**config.mk**
```make
export PLATFORM = asap7
export DESIGN_NAME = seq_detect_prog
export DESIGN_NICKNAME = d
export VERILOG_FILES = /design/src/rtl/seq_detect_prog.sv
export SDC_FILE = /design/constraint.sdc
export NUM_CORES = 1
export LEC_CHECK = 0
export BUFFER_PORTS_ARGS = -buffer_cell BUFx2_ASAP7_75t_R
export CAP_MARGIN = 20
export CORE_MARGIN = 1
export CORE_UTILIZATION = 35
export CORNER = WC
export CTS_CLUSTER_SIZE = 40
export DETAILED_ROUTE_END_ITERATION = 10
export SETUP_SLACK_MARGIN = 40.0
export SYNTH_ARGS = -nofsm -noshare
export SYNTH_HDL_FRONTEND = slang
export SYNTH_SLANG_ARGS = --single-unit
export TNS_END_PERCENT = 1
```
**constraint.sdc**
```tcl
# times in ps, capacitances in fF
create_clock -name clk -period 460 [get_ports clk]
set_input_delay 92 -clock clk [delete_from_list [all_inputs] [get_ports clk]]
set_output_delay 92 -clock clk [all_outputs]
set_load 2 [all_outputs]
```
**src/rtl/seq_detect_prog.sv**
```systemverilog
// Runtime-programmable serial pattern detector with registered one-cycle match pulse.
// Define SEQDET_GAP_TIMEOUT_EN to discard a partial match after TIMEOUT idle cycles.
module seq_detect_prog #(
   parameter int unsigned         MAX_LEN     = 8,
   parameter int unsigned         CNT_W       = 8,
   parameter logic [MAX_LEN-1:0]  RST_PATTERN = MAX_LEN'(4'b1101),
   parameter int unsigned         RST_LEN     = 4,
   parameter bit                  RST_OVERLAP = 1'b0,
   parameter int unsigned         TIMEOUT     = 16
) (
   input  logic               clk,
   input  logic               reset,
   input  logic               cfg_load,
   input  logic [MAX_LEN-1:0] cfg_pattern,
   input  logic [3:0]         cfg_len,
   input  logic               cfg_overlap,
   input  logic               count_clr,
   input  logic               seq_valid,
   input  logic               seq_in,
   output logic               match,
   output logic [CNT_W-1:0]   match_count,
   output logic               cfg_err,
   output logic [3:0]         fill
);

   typedef enum logic [1:0] {StIdle, StHunt, StHit} state_t;

   localparam bit               RST_LEGAL = (RST_LEN >= 2) && (RST_LEN <= MAX_LEN);
   localparam logic [3:0]       RST_LEN4  = 4'(RST_LEN);
   localparam logic [3:0]       MAX_LEN4  = 4'(MAX_LEN);
   localparam logic [CNT_W-1:0] CNT_MAX   = '1;

   state_t             state_q, state_d;
   logic [MAX_LEN-1:0] hist_q, hist_d;
   logic [3:0]         fill_q, fill_d;
   logic [MAX_LEN-1:0] pattern_q, pattern_d;
   logic [3:0]         len_q, len_d;
   logic               overlap_q, overlap_d;
   logic               cfg_err_q, cfg_err_d;
   logic [CNT_W-1:0]   count_q, count_d;

   logic [MAX_LEN-1:0] mask;
   logic [MAX_LEN-1:0] hist_n;
   logic [4:0]         fill_inc;
   logic [3:0]         fill_n;
   logic               hit;
   logic               cfg_legal;

`ifdef SEQDET_GAP_TIMEOUT_EN
   localparam int unsigned IDLE_W = $clog2(TIMEOUT + 1);
   logic [IDLE_W-1:0] idle_q, idle_d;
`else
   logic unused_timeout;
   assign unused_timeout = ^TIMEOUT;
`endif

   // Compare only the low len_q bits of the shifted history against the pattern.
   always_comb begin
      mask = '0;
      for (int i = 0; i < MAX_LEN; i++) begin
         mask[i] = (4'(i) < len_q);
      end
      hist_n   = {hist_q[MAX_LEN-2:0], seq_in};
      fill_inc = {1'b0, fill_q} + 5'd1;
      fill_n   = (fill_inc > {1'b0, len_q}) ? len_q : fill_inc[3:0];
      hit      = (fill_n == len_q) && (((hist_n ^ pattern_q) & mask) == '0);
      cfg_legal = (cfg_len >= 4'd2) && (cfg_len <= MAX_LEN4);
   end

   always_comb begin
      state_d   = state_q;
      hist_d    = hist_q;
      fill_d    = fill_q;
      pattern_d = pattern_q;
      len_d     = len_q;
      overlap_d = overlap_q;
      cfg_err_d = cfg_err_q;
`ifdef SEQDET_GAP_TIMEOUT_EN
      idle_d    = '0;
`endif
      if (cfg_load) begin
         pattern_d = cfg_pattern;
         len_d     = cfg_len;
         overlap_d = cfg_overlap;
         hist_d    = '0;
         fill_d    = '0;
         cfg_err_d = ~cfg_legal;
         state_d   = cfg_legal ? StHunt : StIdle;
      end else if (state_q != StIdle) begin
         if (seq_valid) begin
            hist_d = hist_n;
            if (hit) begin
               state_d = StHit;
               fill_d  = overlap_q ? fill_n : 4'd0;
            end else begin
               state_d = StHunt;
               fill_d  = fill_n;
            end
         end else begin
            state_d = StHunt;
`ifdef SEQDET_GAP_TIMEOUT_EN
            if (fill_q != '0) begin
               if (idle_q == IDLE_W'(TIMEOUT - 1)) begin
                  hist_d = '0;
                  fill_d = '0;
               end else begin
                  idle_d = idle_q + 1'b1;
               end
            end
`endif
         end
      end
   end

   // Clear wins over the increment from a match in the same cycle.
   always_comb begin
      count_d = count_q;
      if (count_clr) begin
         count_d = '0;
      end else if ((state_q == StHit) && (count_q != CNT_MAX)) begin
         count_d = count_q + 1'b1;
      end
   end

   always_ff @(posedge clk or posedge reset) begin
      if (reset) begin
         state_q   <= RST_LEGAL ? StHunt : StIdle;
         hist_q    <= '0;
         fill_q    <= '0;
         pattern_q <= RST_PATTERN;
         len_q     <= RST_LEN4;
         overlap_q <= RST_OVERLAP;
         cfg_err_q <= 1'b0;
         count_q   <= '0;
      end else begin
         state_q   <= state_d;
         hist_q    <= hist_d;
         fill_q    <= fill_d;
         pattern_q <= pattern_d;
         len_q     <= len_d;
         overlap_q <= overlap_d;
         cfg_err_q <= cfg_err_d;
         count_q   <= count_d;
      end
   end

`ifdef SEQDET_GAP_TIMEOUT_EN
   always_ff @(posedge clk or posedge reset) begin
      if (reset) begin
         idle_q <= '0;
      end else begin
         idle_q <= idle_d;
      end
   end
`endif

   assign match       = (state_q == StHit);
   assign match_count = count_q;
   assign cfg_err     = cfg_err_q;
   assign fill        = fill_q;

endmodule

```
==> Word level (Yosys, flattened, before mapping) <==
Cells that the tools add are included.
{ "totals": {"reg_bits": 35, "out_inout_bits": 14, "rom_bits": 0, "latch_bits": 0, "memories": 0, "ram_bits": 0} }
{ "op_classes": {"n_shift": 0, "magnitude_cmp": 11, "n_bitwise": 3, "multipliers": 0, "n_div": 0, "n_reduce_logical": 9, "addsub": 2, "mux": 16, "eq_ne": 3} }
{ "ops": {"columns": ["cell", "count"], "rows": [
  ["$mux 4", 6],
  ["$mux 7", 3],
  ["$lt 3x4->1 const A", 4],
  ["$mux 8", 2],
  ["$add 8x1->8 const B", 1],
  ["$and 8x8->8", 1],
  ["$logic_not 8->1", 1],
  ["$lt 1x4->1 const A", 2],
  ["$lt 2x4->1 const A", 2],
  ["$mux 2", 4],
  ["$ne 8x8->1 const B", 1],
  ["$reduce_bool 2->1", 4],
  ["$xor 8x8->8", 1],
  ["$add 4x1->5 const B", 1],
  ["$gt 5x4->1", 1],
  ["$eq 4x4->1", 1],
  ["$ge 4x2->1 const B", 1],
  ["$le 4x4->1 const B", 1],
  ["$logic_and 1x1->1", 3],
  ["$eq 2x2->1 const B", 1],
  ["$reduce_and 2->1", 1],
  ["$mux 1", 1],
  ["$not 1->1", 1]
]} }

==> Longest topological paths before layout <==
Gate-level depths: netlist (run 1).
{ "depth": {"ltp_word": 9, "mapped_depth": 9, "depth_no_buf": 7} }

==> Least setup slack after synthesis (run 1) <==
Ideal clock, no wire load.
{ "synth_path": {"path_type": "register to register", "from": "reg fill_q[1], in the netlist fill[1]", "to": "reg fill_q[0], in the netlist fill[0]", "stages_incl_launch_ff": 10, "setup_time_ps": 33.0, "arrival_ps": 420.5, "setup_slack_ps": 6.5, "cell_sequence": "DFFASRHQNx1 > BUFx6f > OR3x2 > OA21x2 > AO21x1 > OAI21x1 > OA211x2 > AO21x1 > AO32x1 > BUFx3"} }
{ "synth_via": {"elab_chain_len": 9} }
{ "synth_lines": {"columns": ["item", "line", "source"], "rows": [
  ["from (decl)", "35", "logic [3:0] fill_q, fill_d;"],
  ["from (signal assigned)", "138", "fill_q <= fill_d;"],
  ["$add 4x1->5 *", "64", "fill_inc = {1'b0, fill_q} + 5'd1;"],
  ["$gt 5x4->1", "65", "fill_n = (fill_inc > {1'b0, len_q}) ? len_q : fill_inc[3:0];"],
  ["$mux 4 *", "65", null],
  ["$eq 4x4->1", "66", "hit = (fill_n == len_q) && (((hist_n ^ pattern_q) & mask) == '0);"],
  ["$logic_and 1x1->1", "66", null],
  ["$mux 4 *", "92", "if (hit) begin"],
  ["$mux 4 *", "90", "if (seq_valid) begin"],
  ["$mux 4 *", "89", "end else if (state_q != StIdle) begin"],
  ["$mux 4 *", "81", "if (cfg_load) begin"]
]} }
Every way passes the cells marked *; elsewhere a longest branch is shown, timed or not. The select of a mux whose other input is x is not followed.
A chain may end at the register's enable or synchronous reset.

==> Final worst setup path (run 1) <==
{ "layout_path": {"from": "reg fill_q[2], in the netlist fill[2]", "to": "reg fill_q[0], in the netlist fill[0]"} }
The elaborated chain is that of the path after synthesis.

==> impl_results.md, run 1 <==
- Remaining Overflow, GRT: 0
- Layout cell share with drive strength beyond 1: 40.9%
- Tot Pwr: 145 uW
- Clock sinks: 35
- Minimum clock period: roughly 450 ps
- 1st-iter DRT viols: 22
- Crit Path Max Fanout: 6
- Post-Syn Area: roughly 32 um2
- Hold/Removal Path Class: input port to flip-flop
- Detail Route Antenna Nets: 0
- Slew Viols, Final: 0
- WP data required: between 500 and 600 ps
- Fin cells: ~380
- N_diodes: 0
- Clock Pin Slew Worst Setup and Hold Paths: about 51 ps
- Worst-Margin Slew: ~190 ps
- Peak supply drop: about 0.0011 V
- Switch Pwr: between 40 and 50 uW
- CTS Root Cell: BUFx2
- Setup TNS: 0 ps
- Crit path buf inv count: 0
- Chip width: 11.6 um
- Cell taking the most area after synthesis: DFFASRHQNx1
- Crit path launch type: flip-flop
- Main area contributors after synthesis: DFFASRHQNx1 (41%), NAND2x1 (8.9%), XNOR2x2 (5.5%), OA21x2 (5.4%), OA211x2 (4.3%)
- Pin count of the biggest net entering global routing: 28
- Post-DP HPWL: ~430 um
- DR WL/cell: 1.45 um
- Starting Density: 35.8%
- Final Cycle Share: 98.1%
- Synth warnings: 1
- Register area share after synthesis: between 40% and 50%
- Layout area overhead: 21.5%
- Final worst slack: 8.88 ps
- TritonCTS clock tree: built
- Count of cell types in the netlist: 32
- Mean Syn Cell Area: 0.138 um2
- WS Path Type: flip-flop to flip-flop
- Static leakage: about 380 nW
- Max frequency: roughly 2200 MHz
- Relative slew margins: 39.9%
- Mapped Cells: ~230
- MaxCap Viol Count: 0
- Total global-route track usage: approximately 5.1%
- First-pass GRT wire length: 912 um
- Worst-Skew Late Latency: roughly 78 ps
- CP dominant cell by count: AO21x1
- 1st-pass router iterations: 3
- Top Ports: 33
- Logic gate share of total power: a little under a third
- Final layout net count: roughly 330
- Core area: 90.3 um2
- Die ar.: approximately 130 um2
- Flop pwr share: 41.1%
- Slowest cell on crit path: DFFASRHQNx1
- Die Y: around 12 um
- Crit-path max cell delay: around 130 ps
- Max Buffers Root-to-Sink: 2
- Crit. End Element: flip-flop
- # fillers: about 500
- WP data arrival: around 500 ps
- CP top delay family: compound AO/OA/AOI/OAI gates
- Placed Cells: about 360
- Clock skew: 7.99 ps
- Vias in the first global route: between 2000 and 2500
- # hold bufs at CTS: 0
- Routed vias/inst: between 5 and 6
- DRC viols: 0
- P_int: between 90 and 100 uW
- Setup violators final: 0
- R2r worst-path depth: 7
- Dpl ws: just under 10 ps
- Final Hold Vio Count: 0
- Yosys reg bits: 35
- Htree depth: 2
- Status: finished clean
- GPL Wtd Cong: roughly 0.54
- Via count: between 2000 and 2500
- Util after Layout: roughly 43%
- Total CTS buffers: 5
- Crit path depth: 7
- RSZ-0062 raised after global routing: yes
- # rows: 35
- Hold Path Stages: 2
- Clock power frac: 28.9%
- Pwr dens: between 3000 and 4000 mW/mm2
- PortBufs: 32
- Sw frac: about 33%
- Top-area cell type share of the netlist area: about 40%
- Final wirelength: between 500 and 600 um
- Crit-path cells: OR3x2 -> OA21x2 -> AO21x1 -> OAI21x1 -> OA211x2 -> AO21x1 -> AO32x1
[synthesized netlist by cell type]
cell type    count
DFFASRHQNx1     35
NAND2x1         33
INVx1           29
OA21x2          17
AO21x1          14
BUFx2           12
OA211x2         12
XNOR2x2         11
AND3x1           8
OR3x1            7
AND2x2           6
BUFx3            6
NOR2x1           5
OAI21x1          5
AO32x1           4
OR2x2            4
OR4x1            4
AO31x2           2
AOI211x1         2
AOI21x1          2
INVx2            2
NAND3x1          2
OA22x2           2
OA31x2           2
AND4x1           1
AO211x2          1
AOI22x1          1
BUFx6f           1
OAI22x1          1
OR3x2            1
TIEHIx1          1
XOR2x2           1
[per-stage QoR]
| step | hold WS, ps | cell area, um2 |
|---|---|---|
| floorplan | 80.2 | 33.8 |
| finish | 32.0 | 39.3 |
| CTS | 31.4 | 39.0 |
| detailed placement | 85.6 | 37.7 |
| global placement | 84.7 | 37.7 |
| global route | 24.8 | 39.3 |
[power by group through the flow]
stage	logic, mW	clock network [mW]	registers, mW
2_1_floorplan	0.0369	0	0.0602
3_3_place_gp	0.0408	0	0.0616
3_5_place_dp	0.0410	0	0.0616
4_1_cts	0.0431	0.0424	0.0595
5_1_grt	0.0458	0.0449	0.0599
6_report	0.0434	0.0418	0.0595
[cell type report]
class	count	area (um2)	share of cell area (%)
clock buffers	8	0.714	1.82
flip-flops and latches	35	13.3	33.8
multi-input cells	148	16.1	41.0
tie cells	35	1.53	3.90
repair buffers	56	4.21	10.7
well taps	70	2.04	5.20
inverters	31	1.41	3.60
[cell families after synthesis]
kind of cell	synth area share, %
flip-flops	41.0
other	0.135
XOR/XNOR	5.95
AO/OA/AOI/OAI	23.9
buffers and inverters	9.07
AND/OR/NAND/NOR	19.9
[cell usage in the layout (no fill, tap or decap)]
cell type    count
AOI22x1          1
OA211x2         12
AND3x1           7
AOI21x1          2
DFFASRHQNx1     35
OR3x2            1
XNOR2x2         11
BUFx2           58
INVx1           27
AND2x2           6
BUFx10           1
NAND2x1         33
AO31x2           2
AO21x1          14
INVx2            4
AND4x1           1
BUFx3            4
OR4x1            4
OR3x1            7
OAI22x1          1
OA31x2           2
OAI21x1          5
OA21x2          17
OR2x2            4
AO32x1           4
OA22x2           2
BUFx6f           1
TIEHIx1         35
AO211x2          1
NAND3x1          2
AND3x2           1
NOR2x1           5
AOI211x1         2
XOR2x2           1
[timing repair]
item / CTS / global route
gates resized for setup: 0 / 1
pin swaps: 3 / 7
setup endpoints to repair: 7 / 8
setup buffers: 8 / 3
[layer usage]
metal / vias to the layer above / track usage, % / wire, um
M1: 895 / - / -
M2: 1225 / 11.7 / 234
M3: 72 / 10.1 / 267
M4: 15 / 2.13 / 41
M5: 0 / 1.22 / 10
M6: 0 / 0 / 0
M7: - / 0 / 0
[flip-flops by register name, summed over array words and instances (netlist names)]
signal,cells
overlap_q,1
match_count,8
hist_q,7
len_q,4
pattern_q,8
fill,4
state_q,2
cfg_err,1
[worst paths after layout]
path	endpoint	from	slack [ps]
worst max-delay path	fill[0]	fill[2]	9
worst min-delay path	match_count[7]	count_clr	32
worst max register to register	fill[0]	fill[2]	9
worst min register to register	cfg_err	cfg_err	86
max in group asynchronous	len_q[0]	reset	279
min in group asynchronous	match_count[3]	reset	52
Note: power is estimated with default switching activity, not from simulation.
==> inputs of run 2 (changes only) <==
- MAX_ROUTING_LAYER: not set -> M5
==> run 2 against run 1 <==
Sequential share of layout area rose by 0.063 points. Critical endpoint unchanged. Non-clock buffer count fell by 1. Final cell count fell by 0.26%. Largest cell class unchanged. Flip-flop and latch count did not move. Worst hold slack got worse by 2.0 ps. Critical path depth did not move. Sequential power barely moved. First-iteration DRC count rose by 110%. Power rose by 0.28%. Combinational power barely moved. Global-route usage rose by 1.6 points.
==> impl_results.md, run 2 (synthesized netlist as in run 1, its figures left out) <==
- Detail Route Antenna Nets: 0 (unchanged)
- # rows: 35 (unchanged)
- # fillers: 494 (was 499)
- Via count: 2222 (was 2207)
- Core area: 90.3 um2 (unchanged)
- Clock sinks: 35 (unchanged)
- Max frequency: 2240 MHz (was 2220 MHz)
- Total global-route track usage: 6.74% (was 5.13%)
- Reg-to-reg endpoint: fill[0] (unchanged)
- Final Cycle Share: 97.3% (was 98.1%)
- DR WL/cell: 1.46 um (was 1.45 um)
- Hold/Removal Path Class: input port to flip-flop (unchanged)
- Die ar.: 135 um2 (unchanged)
- Crit Path Max Fanout: 6 (unchanged)
- Util after Layout: 43.4% (was 43.5%)
- Routed vias/inst: 5.82 (was 5.76)
- Die Y: 11.6 um (unchanged)
- Relative slew margins: 39.6% (was 39.9%)
- CTS Root Cell: BUFx2 (unchanged)
- Final Hold Vio Count: 0 (unchanged)
- Final layout net count: 330 (was 331)
- 1st-pass router iterations: 2 (was 3)
- Setup violators final: 0 (unchanged)
- Hold_sp: count_clr (unchanged)
- RSZ-0062 raised after global routing: yes (unchanged)
- Clock skew: 7.97 ps (was 7.99 ps)
- Worst R2R Setup Slack: 13 ps (was 9 ps)
- Reg2reg start: fill[2] (unchanged)
- Top Ports: 33 (unchanged)
- Peak supply drop: 0.00106 V (was 0.00110 V)
- PortBufs: 32 (unchanged)
- N_diodes: 0 (unchanged)
- Hold EP: match_count[7] (unchanged)
- TritonCTS clock tree: built (unchanged)
- WS Path Type: flip-flop to flip-flop (unchanged)
- GPL Wtd Cong: 0.609 (was 0.539)
- Pin count of the biggest net entering global routing: 28 (unchanged)
- Minimum clock period: 447 ps (was 451 ps)
- Status: finished clean (unchanged)
- Most common cell after layout, fill and taps aside: BUFx2 (unchanged)
- Pwr dens: 3700 mW/mm2 (was 3680 mW/mm2)
- MaxCap Viol Count: 0 (unchanged)
- Slew Viols, Final: 0 (unchanged)
- Final wirelength: 558 um (was 554 um)
- Htree depth: 2 (unchanged)
- Starting Density: 35.8% (unchanged)
- Total CTS buffers: 5 (unchanged)
- Max Buffers Root-to-Sink: 2 (unchanged)
- WP data arrival: 498 ps (was 501 ps)
- R2r worst-path depth: 7 (unchanged)
- Vias in the first global route: 2106 (was 2090)
- Chip width: 11.6 um (unchanged)
- Worst-Skew Late Latency: 78 ps (about the same)
- First-pass GRT wire length: 923 um (was 912 um)
- # hold bufs at CTS: 0 (unchanged)
- Layout cell share with drive strength beyond 1: 40.7% (was 40.9%)
- Cell area after layout: 39.2 um2 (was 39.3 um2)
- Worst-Margin Slew: 193 ps (was 192 ps)
- Most frequent cells in the layout: BUFx2 (57), DFFASRHQNx1 (35), TIEHIx1 (35) (was BUFx2 (58), DFFASRHQNx1 (35), TIEHIx1 (35))
- Post-DP HPWL: 431 um (was 426 um)
- Static leakage: 379 nW (was 381 nW)
- 1st-iter DRT viols: 46 (was 22)
- Layout area overhead: 21.3% (was 21.5%)
- Remaining Overflow, GRT: 0 (unchanged)
- Clock Pin Slew Worst Setup and Hold Paths: 52 ps (was 51 ps)
- Crit. End Element: flip-flop (unchanged)
- Hold Path Stages: 2 (unchanged)
- Placed Instance Area: 37.7 um2 (unchanged)
- Crit path launch type: flip-flop (unchanged)
- DRC viols: 0 (unchanged)
- WP data required: 511 ps (was 510 ps)
run 2: cell count changes in the layout (fill, tap and decap cells not counted), sizes merged:
cell / delta
BUF: -1
run 2: final cells by class:
class / instances / area, um2 / share of cell area (%)
Tie cell: 35 / 1.53 / 3.90
Inverter: 31 / 1.41 / 3.61
Sequential cell: 35 / 13.3 / 33.8
Timing Repair Buffer: 55 / 4.14 / 10.6
Tap cell: 70 / 2.04 / 5.21
Multi-Input combinational cell: 148 / 16.1 / 41.1
Clock buffer: 8 / 0.714 / 1.82
run 2: how the worst max path moves through the flow:
| stage | startpoint | end | slack, ps | cells past startpoint |
|---|---|---|---|---|
| after floorplan | fill[1] | fill[0] | 7 | 9 |
| after global placement | len_q[1] | fill[0] | 12 | 8 |
| after detailed placement | fill[0] | fill[1] | 10 | 7 |
| after CTS | fill[2] | fill[0] | 13 | 7 |
| after global routing | len_q[2] | fill[1] | -0.6 | 7 |
| final | fill[2] | fill[0] | 13 | 7 |
run 2: worst max-delay path, stage by stage (launching register included):
cell,delay (ps)
DFFASRHQNx1,127
OR3x2,79
OA21x2,46
AO21x1,36
OAI21x1,22
OA211x2,53
AO21x1,22
AO32x1,36
run 2: what timing repair did:
action,4_1_cts,5_1_grt
pin swaps,3,8
cloned,0,0
resized for setup,0,1
setup buffers,8,2
setup endpoints to repair,7,8
run 2: power breakdown:
part           switching (mW)  total (mW)  internal (mW)
clock                  0.0232      0.0422         0.0191
sequential            0.00477      0.0595         0.0546
combinational          0.0203      0.0434         0.0228
total                  0.0482       0.145         0.0965
run 2: per-layer routing:
layer / share of wire (%) / wire length, um / global-route usage [%] / up-vias
M1: - / - / - / 893
M2: 44 / 248 / 12.5 / 1234
M3: 47 / 262 / 10.1 / 80
M4: 6.1 / 34 / 1.48 / 15
M5: 2.2 / 12 / 1.22 / 0
M6: 0 / 0 / - / 0
M7: 0 / 0 / - / -
run 2: metrics by stage:
step           power [mW]  std cells  TNS (ps)  hold slack (ps)  setup slack, ps
2_1_floorplan      0.0971        268         0             80.2             6.55
3_3_place_gp        0.102        364         0             84.7             12.2
3_5_place_dp        0.103        364         0             88.1             10.2
4_1_cts             0.146        380         0             29.6             13.1
5_1_grt             0.151        382    -0.554             24.4           -0.554
6_report            0.145        382         0             29.9             12.6
==> inputs of run 3 (changes only) <==
- clock period: 460 -> 500 ps (I/O delays scaled with it)
==> run 3 against run 2 <==
Sequential power is 8.4% lower. First-iteration DRC count fell by 20%. Highest routed layer unchanged. Power shrank 12%. Critical path depth stayed put. Sequential share of layout area increased by 0.65 points. Clock power down 21%. Final cell count down 2.1%. Via count down 2.2%. Critical path type unchanged. Fmax is 2.0% lower.
==> impl_results.md, run 3 (synthesized netlist as in run 1, its figures left out) <==
- Status: finished clean (unchanged)
- Final wirelength: 565 um (was 558 um)
- Via count: 2174 (was 2222)
- Slew Viols, Final: 0 (unchanged)
- Die ar.: 135 um2 (unchanged)
- Pwr dens: 3310 mW/mm2 (was 3700 mW/mm2)
- PortBufs: 32 (unchanged)
- CP top delay family: compound AO/OA/AOI/OAI gates (unchanged)
- Setup crit end: fill[2] (was fill[0])
- CTS Root Cell: BUFx2 (unchanged)
- Core area: 90.3 um2 (unchanged)
- Layout area overhead: 19.0% (was 21.3%)
- Minimum clock period: 457 ps (was 447 ps)
- WS Path Type: flip-flop to flip-flop (unchanged)
- Most frequent cells in the layout: BUFx2 (49), DFFASRHQNx1 (35), TIEHIx1 (35) (was BUFx2 (57), DFFASRHQNx1 (35), TIEHIx1 (35))
- Crit path launch type: flip-flop (unchanged)
- Die Y: 11.6 um (unchanged)
- Max Buffers Root-to-Sink: 2 (unchanged)
- # hold bufs at CTS: 0 (unchanged)
- Crit path buf inv count: 0 (unchanged)
- RSZ-0062 raised after global routing: yes (unchanged)
- Remaining Overflow, GRT: 0 (unchanged)
- Worst-Skew Late Latency: 81 ps (was 78 ps)
- Final Cycle Share: 91.3% (was 97.3%)
- Crit path depth: 7 (unchanged)
- Crit. End Element: flip-flop (unchanged)
- Reg-to-reg endpoint: fill[2] (was fill[0])
- Total global-route track usage: 6.82% (was 6.74%)
- Setup violators final: 0 (unchanged)
- Final layout net count: 322 (was 330)
- Start point of the critical path: fill[2] (unchanged)
- R2r worst-path depth: 7 (unchanged)
- Final Hold Vio Count: 0 (unchanged)
- Htree depth: 2 (unchanged)
- Static leakage: 364 nW (was 379 nW)
- DR WL/cell: 1.51 um (was 1.46 um)
- TritonCTS clock tree: built (unchanged)
- Relative slew margins: 38.0% (was 39.6%)
- Clock sinks: 35 (unchanged)
- Multi-input gate area: 16.1 um2 (about the same)
- Total CTS buffers: 5 (unchanged)
- Chip width: 11.6 um (unchanged)
- Vias in the first global route: 2048 (was 2106)
- 1st-pass router iterations: 3 (was 2)
- Worst R2R Setup Slack: 43 ps (was 13 ps)
- Hold Path Stages: 2 (unchanged)
- Final worst slack: 43.5 ps (was 12.6 ps)
- Crit-path max cell delay: 129 ps (was 127 ps)
- Post-DP HPWL: 432 um (was 431 um)
- Most common cell after layout, fill and taps aside: BUFx2 (unchanged)
- N_diodes: 0 (unchanged)
- Crit-path cells: OR3x2 -> OA21x2 -> AO21x1 -> OAI21x1 -> OA211x2 -> AO21x1 -> AO32x1 (unchanged)
- Clock Pin Slew Worst Setup and Hold Paths: 57 ps (was 52 ps)
- # fillers: 475 (was 494)
- Dpl ws: 40.4 ps (was 10.2 ps)
- Setup TNS: 0 ps (unchanged)
- Reg2reg start: fill[2] (unchanged)
- WP data arrival: 514 ps (was 498 ps)
- Hold/Removal Path Class: input port to flip-flop (unchanged)
- Top Ports: 33 (unchanged)
- Pin count of the biggest net entering global routing: 29 (was 28)
- Peak supply drop: 0.000917 V (was 0.00106 V)
- Detail Route Antenna Nets: 0 (unchanged)
- 1st-iter DRT viols: 37 (was 46)
- Worst-Margin Slew: 198 ps (was 193 ps)
- First-pass GRT wire length: 918 um (was 923 um)
- MaxCap Viol Count: 0 (unchanged)
- Routed vias/inst: 5.81 (was 5.82)
- GPL Wtd Cong: 0.606 (was 0.609)
- Starting Density: 35.8% (unchanged)
- Clock skew: 9.53 ps (was 7.97 ps)
- Max frequency: 2190 MHz (was 2240 MHz)
- Reg area: 13.3 um2 (unchanged)
- Layout cell share with drive strength beyond 1: 39.1% (was 40.7%)
- WP data required: 557 ps (was 511 ps)
- Crit Path Max Fanout: 6 (unchanged)
- Slowest cell on crit path: DFFASRHQNx1 (unchanged)
- # rows: 35 (unchanged)
- DRC viols: 0 (unchanged)
- CP dominant cell by count: AO21x1 (unchanged)
[run 3: cell types whose count changed in the layout (fill, tap and decap cells not counted)]
| cell | before | now |
|---|---|---|
| BUFx6f | 1 | 0 |
| BUFx10 | 1 | 0 |
| INVx3 | 0 | 2 |
| AND3x1 | 7 | 8 |
| NAND2x1 | 33 | 32 |
| NAND2x2 | 0 | 1 |
| BUFx2 | 57 | 49 |
| AND3x2 | 1 | 0 |
[run 3: stage by stage]
step	utilization, %	instances	hold WS [ps]	area [um2]	power [mW]
final	42.6	374	34.6	38.5	0.127
after CTS	41.8	365	34.4	37.7	0.126
after global routing	42.6	374	32.0	38.5	0.132
after floorplan	-	268	80.2	33.8	0.0894
after detailed placement	41.0	356	85.5	37.0	0.0937
after global placement	41.0	356	84.2	37.0	0.0935
[run 3: power by group]
| group | leakage (nW) | internal [mW] | switching (mW) |
|---|---|---|---|
| combinational | 279 | 0.0203 | 0.0188 |
| sequential | 77.0 | 0.0502 | 0.00417 |
| clock | 7.78 | 0.0109 | 0.0224 |
| total | 364 | 0.0814 | 0.0454 |
[run 3: layout make-up]
class | instances | area share [%]
flip-flops and latches | 35 | 34.5
tie cells | 35 | 3.98
clock buffers | 6 | 1.14
repair buffers | 47 | 9.06
inverters | 31 | 3.68
well taps | 70 | 5.31
clock inverters | 2 | 0.379
multi-input cells | 148 | 42.0
[run 3: per-layer routing]
layer	part of all wire (%)	up-vias	GRT usage [%]	wire, um
M1	-	877	-	-
M2	44	1203	12.8	248
M3	47	79	9.98	268
M4	6.0	15	1.51	34
M5	2.3	0	1.38	13
M6	0	0	-	0
M7	0	-	-	0
[run 3: worst min path at each step]
stage / startpoint / end / slack, ps
6_report: count_clr / match_count[7] / 35
5_1_grt: count_clr / match_count[7] / 32
4_1_cts: count_clr / match_count[7] / 34
3_5_place_dp: cfg_err / cfg_err / 85
2_1_floorplan: cfg_err / cfg_err / 80
3_3_place_gp: cfg_err / cfg_err / 84
[run 3: what timing repair did]
action	4_1_cts	5_1_grt
endpoints found under the setup margin	3	5
gates resized for setup	0	1
setup buffers	1	9
pin swaps	0	3
